===== src/rtl/bcd_counter_n_if.sv =====
// Bundle of count-control and status signals for bcd_counter_n.
// master drives en/up/load/din and observes q/tc/wrap/load_err;
// slave is the counter side.
`timescale 1ns/1ps
interface bcd_counter_n_if #(
  parameter int unsigned DIGITS = 4
);
  logic                  en;
  logic                  up;
  logic                  load;
  logic [4*DIGITS-1:0]   din;
  logic [4*DIGITS-1:0]   q;
  logic                  tc;
  logic                  wrap;
  logic                  load_err;

  modport master (
    output en, up, load, din,
    input  q, tc, wrap, load_err
  );

  modport slave (
    input  en, up, load, din,
    output q, tc, wrap, load_err
  );
endinterface


===== src/rtl/bcd_counter_n.sv =====
// bcd_counter_n: cascadable DIGITS-wide packed-BCD up/down counter with
// synchronous load and enable, combinational terminal count, and
// registered wrap / load_err pulses.
// Build option: define BCD_COUNTER_SATURATE_EN to saturate at 99..9 / 00..0
// instead of wrapping modulo 10^DIGITS.
`timescale 1ns/1ps
module bcd_counter_n #(
  parameter int unsigned DIGITS = 4
) (
  input  logic            clk,
  input  logic            clr,
  bcd_counter_n_if.slave  bus
);

  localparam int unsigned W = 4 * DIGITS;

  logic [W-1:0] q_q, q_d;
  logic         wrap_q, wrap_d;
  logic         load_err_q, load_err_d;

  logic [W-1:0] din_w;
  logic [W-1:0] din_clean;
  logic         din_bad;
  logic [W-1:0] q_inc, q_dec;
  logic         carry_out, borrow_out;

  assign din_w = bus.din;

  // Load value with illegal digits (>9) forced to zero, and the error flag
  always_comb begin
    din_clean = '0;
    din_bad   = 1'b0;
    for (int unsigned i = 0; i < DIGITS; i++) begin
      if (din_w[4*i +: 4] > 4'd9) begin
        din_bad = 1'b1;
      end else begin
        din_clean[4*i +: 4] = din_w[4*i +: 4];
      end
    end
  end

  // Increment ripple: a carry survives to the top only if every digit was 9
  always_comb begin
    logic carry;
    q_inc = q_q;
    carry = 1'b1;
    for (int unsigned i = 0; i < DIGITS; i++) begin
      if (carry) begin
        if (q_q[4*i +: 4] == 4'd9) begin
          q_inc[4*i +: 4] = '0;
        end else begin
          q_inc[4*i +: 4] = q_q[4*i +: 4] + 4'd1;
          carry           = 1'b0;
        end
      end
    end
    carry_out = carry;
  end

  // Decrement ripple: a borrow survives to the top only if every digit was 0
  always_comb begin
    logic borrow;
    q_dec  = q_q;
    borrow = 1'b1;
    for (int unsigned i = 0; i < DIGITS; i++) begin
      if (borrow) begin
        if (q_q[4*i +: 4] == 4'd0) begin
          q_dec[4*i +: 4] = 4'd9;
        end else begin
          q_dec[4*i +: 4] = q_q[4*i +: 4] - 4'd1;
          borrow          = 1'b0;
        end
      end
    end
    borrow_out = borrow;
  end

  // Next state: load beats enable beats hold; pulses default low
  always_comb begin
    q_d        = q_q;
    wrap_d     = 1'b0;
    load_err_d = 1'b0;
    if (bus.load) begin
      q_d        = din_clean;
      load_err_d = din_bad;
    end else if (bus.en) begin
      if (bus.up) begin
`ifdef BCD_COUNTER_SATURATE_EN
        q_d = carry_out ? q_q : q_inc;
`else
        q_d = q_inc;
`endif
        wrap_d = carry_out;
      end else begin
`ifdef BCD_COUNTER_SATURATE_EN
        q_d = borrow_out ? q_q : q_dec;
`else
        q_d = q_dec;
`endif
        wrap_d = borrow_out;
      end
    end
  end

  // State register with asynchronous active-low clear
  always_ff @(posedge clk or negedge clr) begin
    if (!clr) begin
      q_q        <= '0;
      wrap_q     <= 1'b0;
      load_err_q <= 1'b0;
    end else begin
      q_q        <= q_d;
      wrap_q     <= wrap_d;
      load_err_q <= load_err_d;
    end
  end

  // tc reuses the ripple end-conditions: carry_out means all 9s,
  // borrow_out means all 0s
  assign bus.tc       = bus.en & (bus.up ? carry_out : borrow_out);
  assign bus.q        = q_q;
  assign bus.wrap     = wrap_q;
  assign bus.load_err = load_err_q;

endmodule


===== src/flat_wrapper.sv =====
// flat-port wrapper written by rule: the top's interface ports become plain ports
module bcd_counter_n_flat 
#(
  parameter int unsigned DIGITS = 4
)
  (clk, clr, bus_en, bus_up, bus_load, bus_din, bus_q, bus_tc, bus_wrap, bus_load_err);
  bcd_counter_n_if #(.DIGITS(DIGITS)) bus_i ();
  input  logic clk;
  input  logic clr;
  input wire logic [$bits(bus_i.en)-1:0] bus_en;
  input wire logic [$bits(bus_i.up)-1:0] bus_up;
  input wire logic [$bits(bus_i.load)-1:0] bus_load;
  input wire logic [$bits(bus_i.din)-1:0] bus_din;
  output wire logic [$bits(bus_i.q)-1:0] bus_q;
  output wire logic [$bits(bus_i.tc)-1:0] bus_tc;
  output wire logic [$bits(bus_i.wrap)-1:0] bus_wrap;
  output wire logic [$bits(bus_i.load_err)-1:0] bus_load_err;
  assign bus_i.en = bus_en;
  assign bus_i.up = bus_up;
  assign bus_i.load = bus_load;
  assign bus_i.din = bus_din;
  assign bus_q = bus_i.q;
  assign bus_tc = bus_i.tc;
  assign bus_wrap = bus_i.wrap;
  assign bus_load_err = bus_i.load_err;
  bcd_counter_n #(.DIGITS(DIGITS)) u_core (.clk(clk), .clr(clr), .bus(bus_i));
endmodule

===== config.mk =====
export PLATFORM = ihp-sg13g2
export DESIGN_NAME = bcd_counter_n_flat
export DESIGN_NICKNAME = d
export VERILOG_FILES = /design/src/rtl/bcd_counter_n_if.sv /design/src/rtl/bcd_counter_n.sv /design/src/flat_wrapper.sv
export SDC_FILE = /design/constraint.sdc
export NUM_CORES = 1
export LEC_CHECK = 0
export ABC_AREA = 1
export BUFFER_PORTS_ARGS = -buffer_cell sg13g2_buf_2
export CELL_PAD_IN_SITES_DETAIL_PLACEMENT = 1
export CELL_PAD_IN_SITES_GLOBAL_PLACEMENT = 2
export CORE_ASPECT_RATIO = 1.5
export CORE_UTILIZATION = 35
export DETAILED_ROUTE_END_ITERATION = 16
export HOLD_SLACK_MARGIN = 0.08
export PLACE_DENSITY_LB_ADDON = 0.1
export SYNTH_ARGS = -nofsm -noshare
export SYNTH_HDL_FRONTEND = slang
export SYNTH_SLANG_ARGS = --single-unit

===== constraint.sdc =====
create_clock -name clk -period 1.7 [get_ports clk]
set_clock_uncertainty 0.1 [all_clocks]
set_input_delay 0.51 -clock clk [delete_from_list [all_inputs] [get_ports clk]]
set_output_delay 0.51 -clock clk [all_outputs]
set_load 0.01 [all_outputs]

# After elaboration in Yosys (flattened, before gate mapping)
# Cells that the tools add are included.
# totals
ff_bits	18
out_inout_bits	19
# op_classes
addsub	8
order_cmp	4
n_eq_ne	7
mux	43
bitwise_logic	1
reduce_logical	11
# op_table
operator	count
$mux W4	18
$mux W16	3
$mux W1	22
$add A4 B1 Y4 const B	4
$eq A4 B4 Y1 const B	4
$gt A4 B4 Y1 const B	4
$logic_not A4 Y1	4
$sub A4 B1 Y4 const B	4
$ne A3 B1 Y1 const B	3
$reduce_and A3 Y1	3
$reduce_bool A3 Y1	3
$reduce_bool A2 Y1	1
$and A1 B1 Y1	1

# Logic depth before layout (Yosys ltp)
# Gate-level depths: netlist (run 1).
# depth
word_depth	8
ltp_mapped	10
ltp_nobuf	10

# Least setup slack after synthesis (run 1)
# No wires, ideal clock.
# synth_path
kind	in2out
from	in bus_up
to	out bus_tc
arrival_ps	871
slack_ps	219
path_stages	4
cell_sequence	inv_4 > nor4_1 > nand3_1 > a21oi_2
# synth_between
elab_chain_len	2
# synth_lines
element	line_no	rtl
start, declared	flat_wrapper.sv:11	input wire logic [$bits(bus_i.up)-1:0] bus_up;
$mux W1	bcd_counter_n.sv:120	assign bus.tc = bus.en & (bus.up ? carry_out : borrow_out);
$and A1 B1 Y1	bcd_counter_n.sv:120	
end, declared	flat_wrapper.sv:15	output wire logic [$bits(bus_i.tc)-1:0] bus_tc;
# No other way between the ends.

# Worst setup path in the final report (run 1)
# Ends and elaborated chain as after synthesis.

==> results of run 1 <==
layout by cell type (no fill, tap or decap), types with 3 or more instances in the layout:
master | Yosys | routed
nor2_2 | 9 | 9
inv_2 | 3 | 8
buf_1 | 1 | 36
a22oi_1 | 3 | 3
buf_2 | 1 | 39
nand3_1 | 27 | 27
nand2b_1 | 7 | 7
xnor2_1 | 3 | 3
nand2_1 | 56 | 55
inv_1 | 24 | 21
o21ai_1 | 18 | 18
nor3_1 | 4 | 4
dfrbpq_2 | 0 | 12
nor2_1 | 16 | 16
nor2b_1 | 5 | 5
a21oi_1 | 21 | 21
buf_4 | 0 | 5
nand3b_1 | 4 | 4
dfrbpq_1 | 18 | 6
state kept, by name, summed over array words and instances, names as in the netlist:
register / cells
u_core.bus.q: 16
u_core.bus.wrap: 1
u_core.bus.load_err: 1
worst min-delay path by stage:
| stage | endpoint | slack, ns | from | cells after the start |
|---|---|---|---|---|
| final | u_core.bus.q[13] | 0.22 | u_core.bus.q[13] | 2 |
| after global routing | u_core.bus.q[14] | 0.24 | u_core.bus.q[14] | 2 |
| after floorplan | u_core.bus.q[15] | 0.23 | u_core.bus.q[15] | 2 |
| after CTS | u_core.bus.q[15] | 0.25 | u_core.bus.q[15] | 2 |
| after detailed placement | u_core.bus.q[15] | 0.24 | u_core.bus.q[15] | 2 |
| after global placement | u_core.bus.q[15] | 0.23 | u_core.bus.q[15] | 2 |
worst max-delay path, stage by stage:
cell	delay (ns)
buf_2	0.08
inv_4	0.03
nor4_1	0.14
nand3_1	0.13
a21oi_2	0.10
buf_2	0.10
layout make-up:
type                            instances  share of cell area (%)
Clock buffer                            5                    2.11
Inverter                               29                    5.33
Multi-Input combinational cell        185                    48.0
Sequential cell                        18                    26.3
Timing Repair Buffer                   75                    17.9
Clock inverter                          2                   0.317
kinds of logic after synthesis:
logic type             after synthesis  synth area share, %
AND/OR/NAND/NOR                    137                 42.3
multiplexers                         1                0.656
buffers and inverters               32                 8.53
flip-flops                          18                 31.9
XOR/XNOR                             3                 1.57
AO/OA/AOI/OAI                       44                 15.0
power groups by stage:
stage	clock network (mW)	logic, mW	registers (mW)
final	0.220	0.604	0.804
after global routing	0.255	0.678	0.819
after CTS	0.231	0.563	0.791
after detailed placement	0	0.553	0.797
after global placement	0	0.547	0.794
after floorplan	0	0.326	0.804
routing by layer:
layer / share of wire, % / global-route usage [%] / vias to the layer above
Metal5: 0 / 0 / -
Metal4: 3.8 / 0 / 0
Metal3: 36 / 8.62 / 36
Metal2: 60 / 18.5 / 765
Metal1: - / - / 951
timing repair:
action                     4_1_cts  5_1_grt
pin swaps                        6        9
resized for setup                1       17
setup endpoints to repair        1        1
setup buffers                    4       13
per-stage QoR:
| step | std cells | instance area [um2] |
|---|---|---|
| after global routing | 314 | 3440 |
| after CTS | 301 | 3310 |
| after detailed placement | 290 | 3200 |
| after floorplan | 235 | 2770 |
| final | 314 | 3440 |
| after global placement | 290 | 3200 |
==> flow_metrics.py, run 1 <==
metrics = {
    "place": {
        "dp_hpwl_mm": 5.77,
        "preCtsSetupSlack_ns": 0.0243,
        "gp_congestion": 0.492,
        "port_buffers": 39,
    },
    "clocking": {
        "cts_buffers": 5,
        "clock_tree.buffer_depth": 2,
        "clk_latency_ns": 0.19,
        "path_clk_slew_ns": 0.04,
        "cts_tree": "done",
        "root_buffer": "buf_4",
        "cts.sinks": 18,
        "cts_hold_buf": 0,
        "cts_max_level": 2,
    },
    "floorplan": {
        "rows": 28,
        "die_area_mm2": 0.0155,
        "core-area_mm2": 0.00762,
        "die_h_um": 144,
        "taps": 0,
        "start_util_pct": 36.3,
        "die_x_um": 108,
        "ioPinCount": 40,
    },
    "yosys": {
        "syn-instance-count": 235,
        "avgSynthCellArea_um2": 11.8,
        "ys.flop_type": "dfrbpq_1",
        "synth.distinct_cells": 27,
        "synth_common_cells": "56 x nand2_1, 27 x nand3_1, 24 x inv_1",
        "synth_most_common_cell": "nand2_1",
        "synth_area_leaders": "dfrbpq_1 32%, nand2_1 15%, nand3_1 8.9%, a21oi_1 6.9%, o21ai_1 5.9%",
        "yosys.area.top_type": "dfrbpq_1",
        "synth_nets": 256,
        "synth_top_area_share_pct": 31.9,
        "ys_seq_elements": 18,
        "synthesis.area_mm2": 0.00277,
        "ys_warn_count": 1,
        "ys_seq_area_share_pct": 31.9,
    },
    "sta": {
        "tightest_slew_ns": 0.243,
        "slew_viol_final": 0,
        "min_period_ns": 1.68,
        "rsz0062_at_grt": "true",
        "max_freq_ghz": 0.595,
        "hold-worst-slack_ns": 0.222,
        "layout_setup_ws_ns": 0.0188,
        "setup_violations": 0,
        "max_slew_margin_pct": 90.3,
        "finalCritPeriodShare_pct": 98.9,
        "drv_fanout": 0,
        "fin_tns_setup_ns": 0,
        "hold_viol": 0,
    },
    "hold_path": {
        "min_path_type": "reg2reg",
    },
    "layout": {
        "drive_gt1_share_pct": 25.8,
        "nNetsFinal": 335,
        "diodes": 0,
        "fillers": 626,
        "multi_input_area_mm2": 0.00165,
        "utilization_pct": 45.1,
        "register_area_um2": 904,
        "syn_to_final_growth_pct": 24.3,
    },
    "power_and_ir_drop": {
        "p_leak_nw": 241,
        "intPower_mw": 1.09,
        "ir_drop_v": 0.00370,
        "p_clk_share_pct": 13.5,
        "power_frac_comb_pct": 37.1,
        "p_switching_mw": 0.537,
        "swShare_pct": 33.0,
        "seqPwrFrac_pct": 49.4,
        "power_density_mw_per_mm2": 474,
        "finalPower_mw": 1.63,
    },
    "setup_path": {
        "reg2reg_slack_ns": 0.37,
        "rr_startpoint": "u_core.bus.q[1]",
        "crit_path_max_fanout": 3,
        "cp_data_arrival_time_ns": 1.07,
        "critPathKind": "in2out",
        "end_kind": "output pin",
        "endpoint": "bus_tc",
        "reg2reg_to": "u_core.bus.q[6]",
        "startpoint": "bus_up",
        "required_ns": 1.09,
        "start_kind": "input port",
        "r2r_cells": 11,
    },
    "detailed_routing": {
        "vias_per_cell": 5.58,
        "wl_metal2_mm": 4.19,
        "wl_metal4_um": 268,
        "final_antenna_net_count": 0,
        "route.metal3.wl_mm": 2.56,
        "firstDrtPassIters": 4,
        "wl_per_cell_um": 22.4,
        "drc": 0,
        "drt-initial-drc-count": 87,
        "vias": 1752,
        "totalWireLength_mm": 7.02,
    },
    "run": {
        "drv_cap": 0,
    },
    "status": {
        "status": "finished clean",
    },
    "global_routing": {
        "grt_pass1_wl_mm": 10.9,
        "antenna_found_initial": 0,
        "grt_usage_pct": 6.49,
        "grt_pass1_vias": 1735,
        "gr-total-overflow": 0,
        "grt_max_degree": 9,
    },
}
(Power assumes the default switching activity.)
==> inputs of run 2 (changes only) <==
CORE_UTILIZATION = 29   (was 35)
clock period = 1.5 ns   (was 1.7 ns; I/O delays follow)
==> run 2 against run 1 <==
  * The run now ends with negative setup slack unresolved
  * Clock power increased by 15%
  * Die area up 15%
  * Sequential share of layout area down 2.2 points
  * Critical path depth did not move
  * Via count up 4.9%
  * Sequential power is 11% higher
  * Hold slack better by 0.012 ns
  * Global-route usage grew 0.051 points
  * Utilization decreased by 4.5 points
  * Combinational power grew 36%
  * Critical path type is now reg2out
==> flow_metrics.py, run 2 (synthesis gave the netlist of run 1 again) <==
metrics = {
    "floorplan": {
        "start_util_pct": 29.8,
        "die_x_um": 115,
        "die_h_um": 155,
        "taps": 0,
        "rows": 31,
        "ioPinCount": 40,
        "core-area_mm2": 0.00928,
        "die_area_mm2": 0.0177,
    },
    "global_routing": {
        "grt_pass1_vias": 2020,
        "grt_max_degree": 9,
        "grt_pass1_wl_mm": 12.9,
        "antenna_found_initial": 0,
        "grt_usage_pct": 6.54,
        "gr-total-overflow": 0,
    },
    "setup_path": {
        "required_ns": 0.95,
        "cpMaxStageDelayCell": "dfrbpq_2",
        "end_kind": "output pin",
        "critPathKind": "reg2out",
        "crit_path_max_fanout": 4,
        "cp_data_arrival_time_ns": 1.00,
        "cp_common_cell": "nand3_1",
        "slowest_delay_ns": 0.21,
        "reg2reg_slack_ns": 0.03,
        "cp_cell_sequence": "nor2_2 > nand3_1 > nor2_1 > nand3_1 > a21oi_2 > buf_2",
        "r2r_cells": 13,
        "reg2reg_to": "u_core.bus.wrap",
        "start_kind": "flip-flop",
        "rr_startpoint": "u_core.bus.q[1]",
    },
    "place": {
        "placed_cells": 312,
        "dp_hpwl_mm": 6.37,
        "port_buffers": 39,
        "gp_congestion": 0.499,
    },
    "clocking": {
        "clk_latency_ns": 0.19,
        "cts.sinks": 18,
        "cts_tree": "done",
        "root_buffer": "buf_4",
        "cts_buffers": 5,
        "cts_max_level": 2,
        "clock_tree.buffer_depth": 2,
        "path_clk_slew_ns": 0.04,
    },
    "layout": {
        "largest_reg_flops": 16,
        "fillers": 764,
        "drive_gt1_share_pct": 26.2,
        "diodes": 0,
        "syn_to_final_growth_pct": 36.1,
        "fin_cells": 351,
        "mostFrequentLayoutCell": "buf_1",
        "final_cell_mix": "67 x buf_1, 53 x nand2_1, 44 x buf_2, 27 x nand3_1, 23 x inv_1",
        "nNetsFinal": 372,
    },
    "detailed_routing": {
        "wl_metal2_mm": 5.06,
        "vias_per_cell": 5.24,
        "drc": 0,
        "vias": 1838,
        "wl_per_cell_um": 22.3,
        "firstDrtPassIters": 4,
        "route.metal3.wl_mm": 2.67,
        "totalWireLength_mm": 7.84,
        "wl_metal4_um": 117,
        "final_antenna_net_count": 0,
        "drt-initial-drc-count": 89,
    },
    "sta": {
        "setup_violations": 1,
        "fin_tns_setup_ns": -0.0543,
        "finalCritPeriodShare_pct": 104,
        "rsz0062_at_grt": "true",
        "max_slew_margin_pct": 90.3,
        "drv_fanout": 0,
        "max_freq_ghz": 0.643,
        "slew_viol_final": 0,
        "hold_viol": 0,
        "tightest_slew_ns": 0.243,
        "layout_setup_ws_ns": -0.0543,
        "min_period_ns": 1.55,
    },
    "status": {
        "status": "complete, but fails checks",
        "violations": "negative setup slack",
    },
    "hold_path": {
        "min_path_type": "reg2reg",
        "holdPathStages": 2,
        "hold_path_startpoint": "u_core.bus.q[15]",
        "hold_end": "u_core.bus.q[15]",
    },
    "power_and_ir_drop": {
        "finalPower_mw": 1.97,
        "p_leak_nw": 321,
        "power_density_mw_per_mm2": 524,
        "ir_drop_v": 0.00491,
    },
    "run": {
        "drv_cap": 0,
    },
}
-- run 2: worst max-delay path by stage --
stage / endpoint / cells after the start / startpoint / slack (ns)
CTS: bus_tc / 6 / u_core.bus.q[5] / -0.05
floorplan: bus_tc / 4 / bus_up / 0.14
detailed placement: bus_tc / 6 / bus_up / -0.07
global route: bus_tc / 6 / u_core.bus.q[1] / -0.14
global placement: bus_tc / 6 / bus_up / -0.04
finish: bus_tc / 6 / u_core.bus.q[1] / -0.05
-- run 2: metal layers --
layer	part of all wire, %	GRT usage, %	up-vias
Metal1	-	-	1029
Metal2	65	18.7	795
Metal3	34	8.48	14
Metal4	1.5	0	0
Metal5	0	0	-
-- run 2: area by class of cell --
| class | count | area, um2 | share of cell area (%) |
|---|---|---|---|
| Sequential cell | 18 | 907 | 24.1 |
| Clock buffer | 5 | 72.6 | 1.93 |
| Clock inverter | 2 | 10.9 | 0.289 |
| Timing Repair Buffer | 112 | 909 | 24.2 |
| Multi-Input combinational cell | 185 | 1680 | 44.6 |
| Inverter | 29 | 187 | 4.97 |
-- run 2: per-stage QoR --
step,util [%],setup WS (ns),hold WS (ns),cell area [um2]
final,40.5,-0.0543,0.234,3760
after global routing,40.5,-0.138,0.269,3760
after CTS,40.4,-0.0514,0.241,3750
after detailed placement,36.4,-0.0655,0.227,3380
after global placement,36.4,-0.0442,0.226,3380
after floorplan,-,0.139,0.228,2770
-- run 2: power by group --
part           switching [mW]  internal, mW
Combinational           0.457         0.365
Sequential             0.0775         0.818
Clock                   0.126         0.127
Total                   0.661          1.31
-- run 2: critical path: cells and delay by family, from the launching register on --
family	cells	cell delay, ns
buffers and inverters	1	0.10
and+or+nand+nor	4	0.41
DFF	1	0.21
AOI/OAI and AO/OA	1	0.10
-- run 2: timing repair --
item | in CTS | in global routing
setup buffers | 32 | 5
endpoints found under the hold margin | 0 | 0
hold buffers | 0 | 0
resized for setup | 20 | 6
pin swaps | 10 | 13
cloned | 0 | 0
setup endpoints to repair | 1 | 3
==> inputs of run 3 (changes only) <==
PLACE_DENSITY_LB_ADDON = 0.05   (was 0.1)
==> run 3 against run 2 <==
  * The run still ends with negative setup slack unresolved
  * First-iteration DRC count shrank 18%
  * Global-route usage barely moved
  * Non-clock buffer count up 6
  * Routed wire length is 3.2% higher
  * Maximum frequency decreased by 0.73%
  * Largest cell class unchanged
  * Highest routed layer unchanged
==> flow_metrics.py, run 3 (synthesis gave the netlist of run 1 again) <==
metrics = {
    "status": {
        "status": "complete, but fails checks",
        "violations": "negative setup slack",
    },
    "sta": {
        "slew_viol_final": 0,
        "layout_setup_ws_ns": -0.0657,
        "hold_viol": 0,
        "max_slew_margin_pct": 89.5,
        "drv_fanout": 0,
        "setup_violations": 2,
        "tightest_slew_ns": 0.263,
        "finalCritPeriodShare_pct": 104,
        "max_freq_ghz": 0.639,
        "rsz0062_at_grt": "true",
        "hold-worst-slack_ns": 0.238,
        "min_period_ns": 1.57,
    },
    "layout": {
        "mostFrequentLayoutCell": "buf_1",
        "final_cell_mix": "71 x buf_1, 54 x nand2_1, 44 x buf_2, 27 x nand3_1, 23 x inv_1",
        "final_area_mm2": 0.00382,
        "largest_reg_flops": 16,
        "utilization_pct": 41.1,
        "syn_to_final_growth_pct": 38.0,
        "drive_gt1_share_pct": 25.5,
        "fillers": 761,
        "nNetsFinal": 378,
        "diodes": 0,
    },
    "power_and_ir_drop": {
        "p_leak_nw": 319,
        "ir_drop_v": 0.00357,
        "power_density_mw_per_mm2": 531,
    },
    "floorplan": {
        "start_util_pct": 29.8,
        "ioPinCount": 40,
        "core-area_mm2": 0.00928,
        "taps": 0,
        "rows": 31,
        "die_x_um": 115,
        "die_area_mm2": 0.0177,
        "die_h_um": 155,
    },
    "setup_path": {
        "startpoint": "bus_up",
        "reg2reg_slack_ns": -0.02,
        "reg2reg_to": "u_core.bus.q[13]",
        "start_kind": "input port",
        "rr_startpoint": "u_core.bus.q[12]",
        "critPathKind": "in2out",
        "end_kind": "output pin",
        "crit_path_max_fanout": 2,
        "cp_data_arrival_time_ns": 1.02,
        "required_ns": 0.95,
        "endpoint": "bus_tc",
        "r2r_cells": 17,
    },
    "hold_path": {
        "min_path_type": "reg2reg",
        "hold_path_startpoint": "u_core.bus.q[10]",
    },
    "global_routing": {
        "grt_pass1_wl_mm": 12.9,
        "grt_pass1_vias": 2009,
        "grt_usage_pct": 6.59,
        "gr-total-overflow": 0,
        "antenna_found_initial": 0,
        "grt_max_degree": 9,
    },
    "detailed_routing": {
        "drc": 0,
        "totalWireLength_mm": 8.09,
        "drt-initial-drc-count": 73,
        "final_antenna_net_count": 0,
        "firstDrtPassIters": 4,
        "wl_per_cell_um": 22.7,
        "vias": 1872,
        "vias_per_cell": 5.24,
    },
    "clocking": {
        "path_clk_slew_ns": 0.04,
        "cts_buffers": 5,
        "cts_hold_buf": 0,
        "cts.sinks": 18,
        "cts_tree": "done",
        "clock_tree.buffer_depth": 2,
        "root_buffer": "buf_4",
        "cts_max_level": 2,
        "clk_latency_ns": 0.19,
    },
    "place": {
        "placed_area_mm2": 0.00343,
        "port_buffers": 39,
        "gp_congestion": 0.472,
        "dp_hpwl_mm": 6.43,
    },
    "run": {
        "drv_cap": 0,
    },
}
run 3: changes by cell type in the layout (fill, tap and decap cells not counted), sizes merged:
cell,delta
buf,+6
run 3: layout make-up:
cell class	instances	area, um2	area share [%]
clock buffers	5	72.6	1.90
clock inverters	2	10.9	0.285
multi-input cells	185	1670	43.8
flip-flops and latches	18	904	23.7
repair buffers	118	976	25.6
inverters	29	180	4.71
run 3: stage by stage:
| stage | instances | setup TNS, ns | power (mW) | setup slack, ns |
|---|---|---|---|---|
| floorplan | 235 | 0 | 1.28 | 0.139 |
| global placement | 316 | -0.0828 | 1.60 | -0.0828 |
| detailed placement | 316 | -0.105 | 1.60 | -0.105 |
| CTS | 353 | -0.0893 | 2.01 | -0.0680 |
| global route | 357 | -0.297 | 2.19 | -0.162 |
| finish | 357 | -0.0818 | 2.03 | -0.0657 |
run 3: critical path, cell delays in order:
cell,delay (ns)
buf_2,0.07
inv_4,0.03
nor4_2,0.13
nand3_1,0.13
a21oi_2,0.11
buf_2,0.10
run 3: worst min-delay path by stage:
stage / end / slack (ns) / cells past startpoint
2_1_floorplan: u_core.bus.q[15] / 0.23 / 2
3_3_place_gp: u_core.bus.q[10] / 0.22 / 2
3_5_place_dp: u_core.bus.q[10] / 0.23 / 2
4_1_cts: u_core.bus.q[15] / 0.23 / 2
5_1_grt: u_core.bus.q[10] / 0.26 / 2
6_report: u_core.bus.q[10] / 0.24 / 2
run 3: what timing repair did:
item	4_1_cts	5_1_grt
endpoints found under the setup margin	1	9
pin swaps	12	11
endpoints found under the hold margin	0	0
setup buffers	30	8
cloned	0	0
gates resized for setup	14	7
run 3: power breakdown:
part           total (mW)  internal [mW]  switching (mW)
clock               0.254          0.127           0.127
sequential          0.885          0.814          0.0705
combinational       0.886          0.401           0.485
run 3: per-layer routing:
| metal | track usage (%) | wire length, um | up-vias |
|---|---|---|---|
| Metal4 | 0 | 74 | 0 |
| Metal5 | 0 | 0 | - |
| Metal3 | 8.75 | 2880 | 17 |
| Metal2 | 18.6 | 5130 | 814 |
| Metal1 | - | - | 1041 |
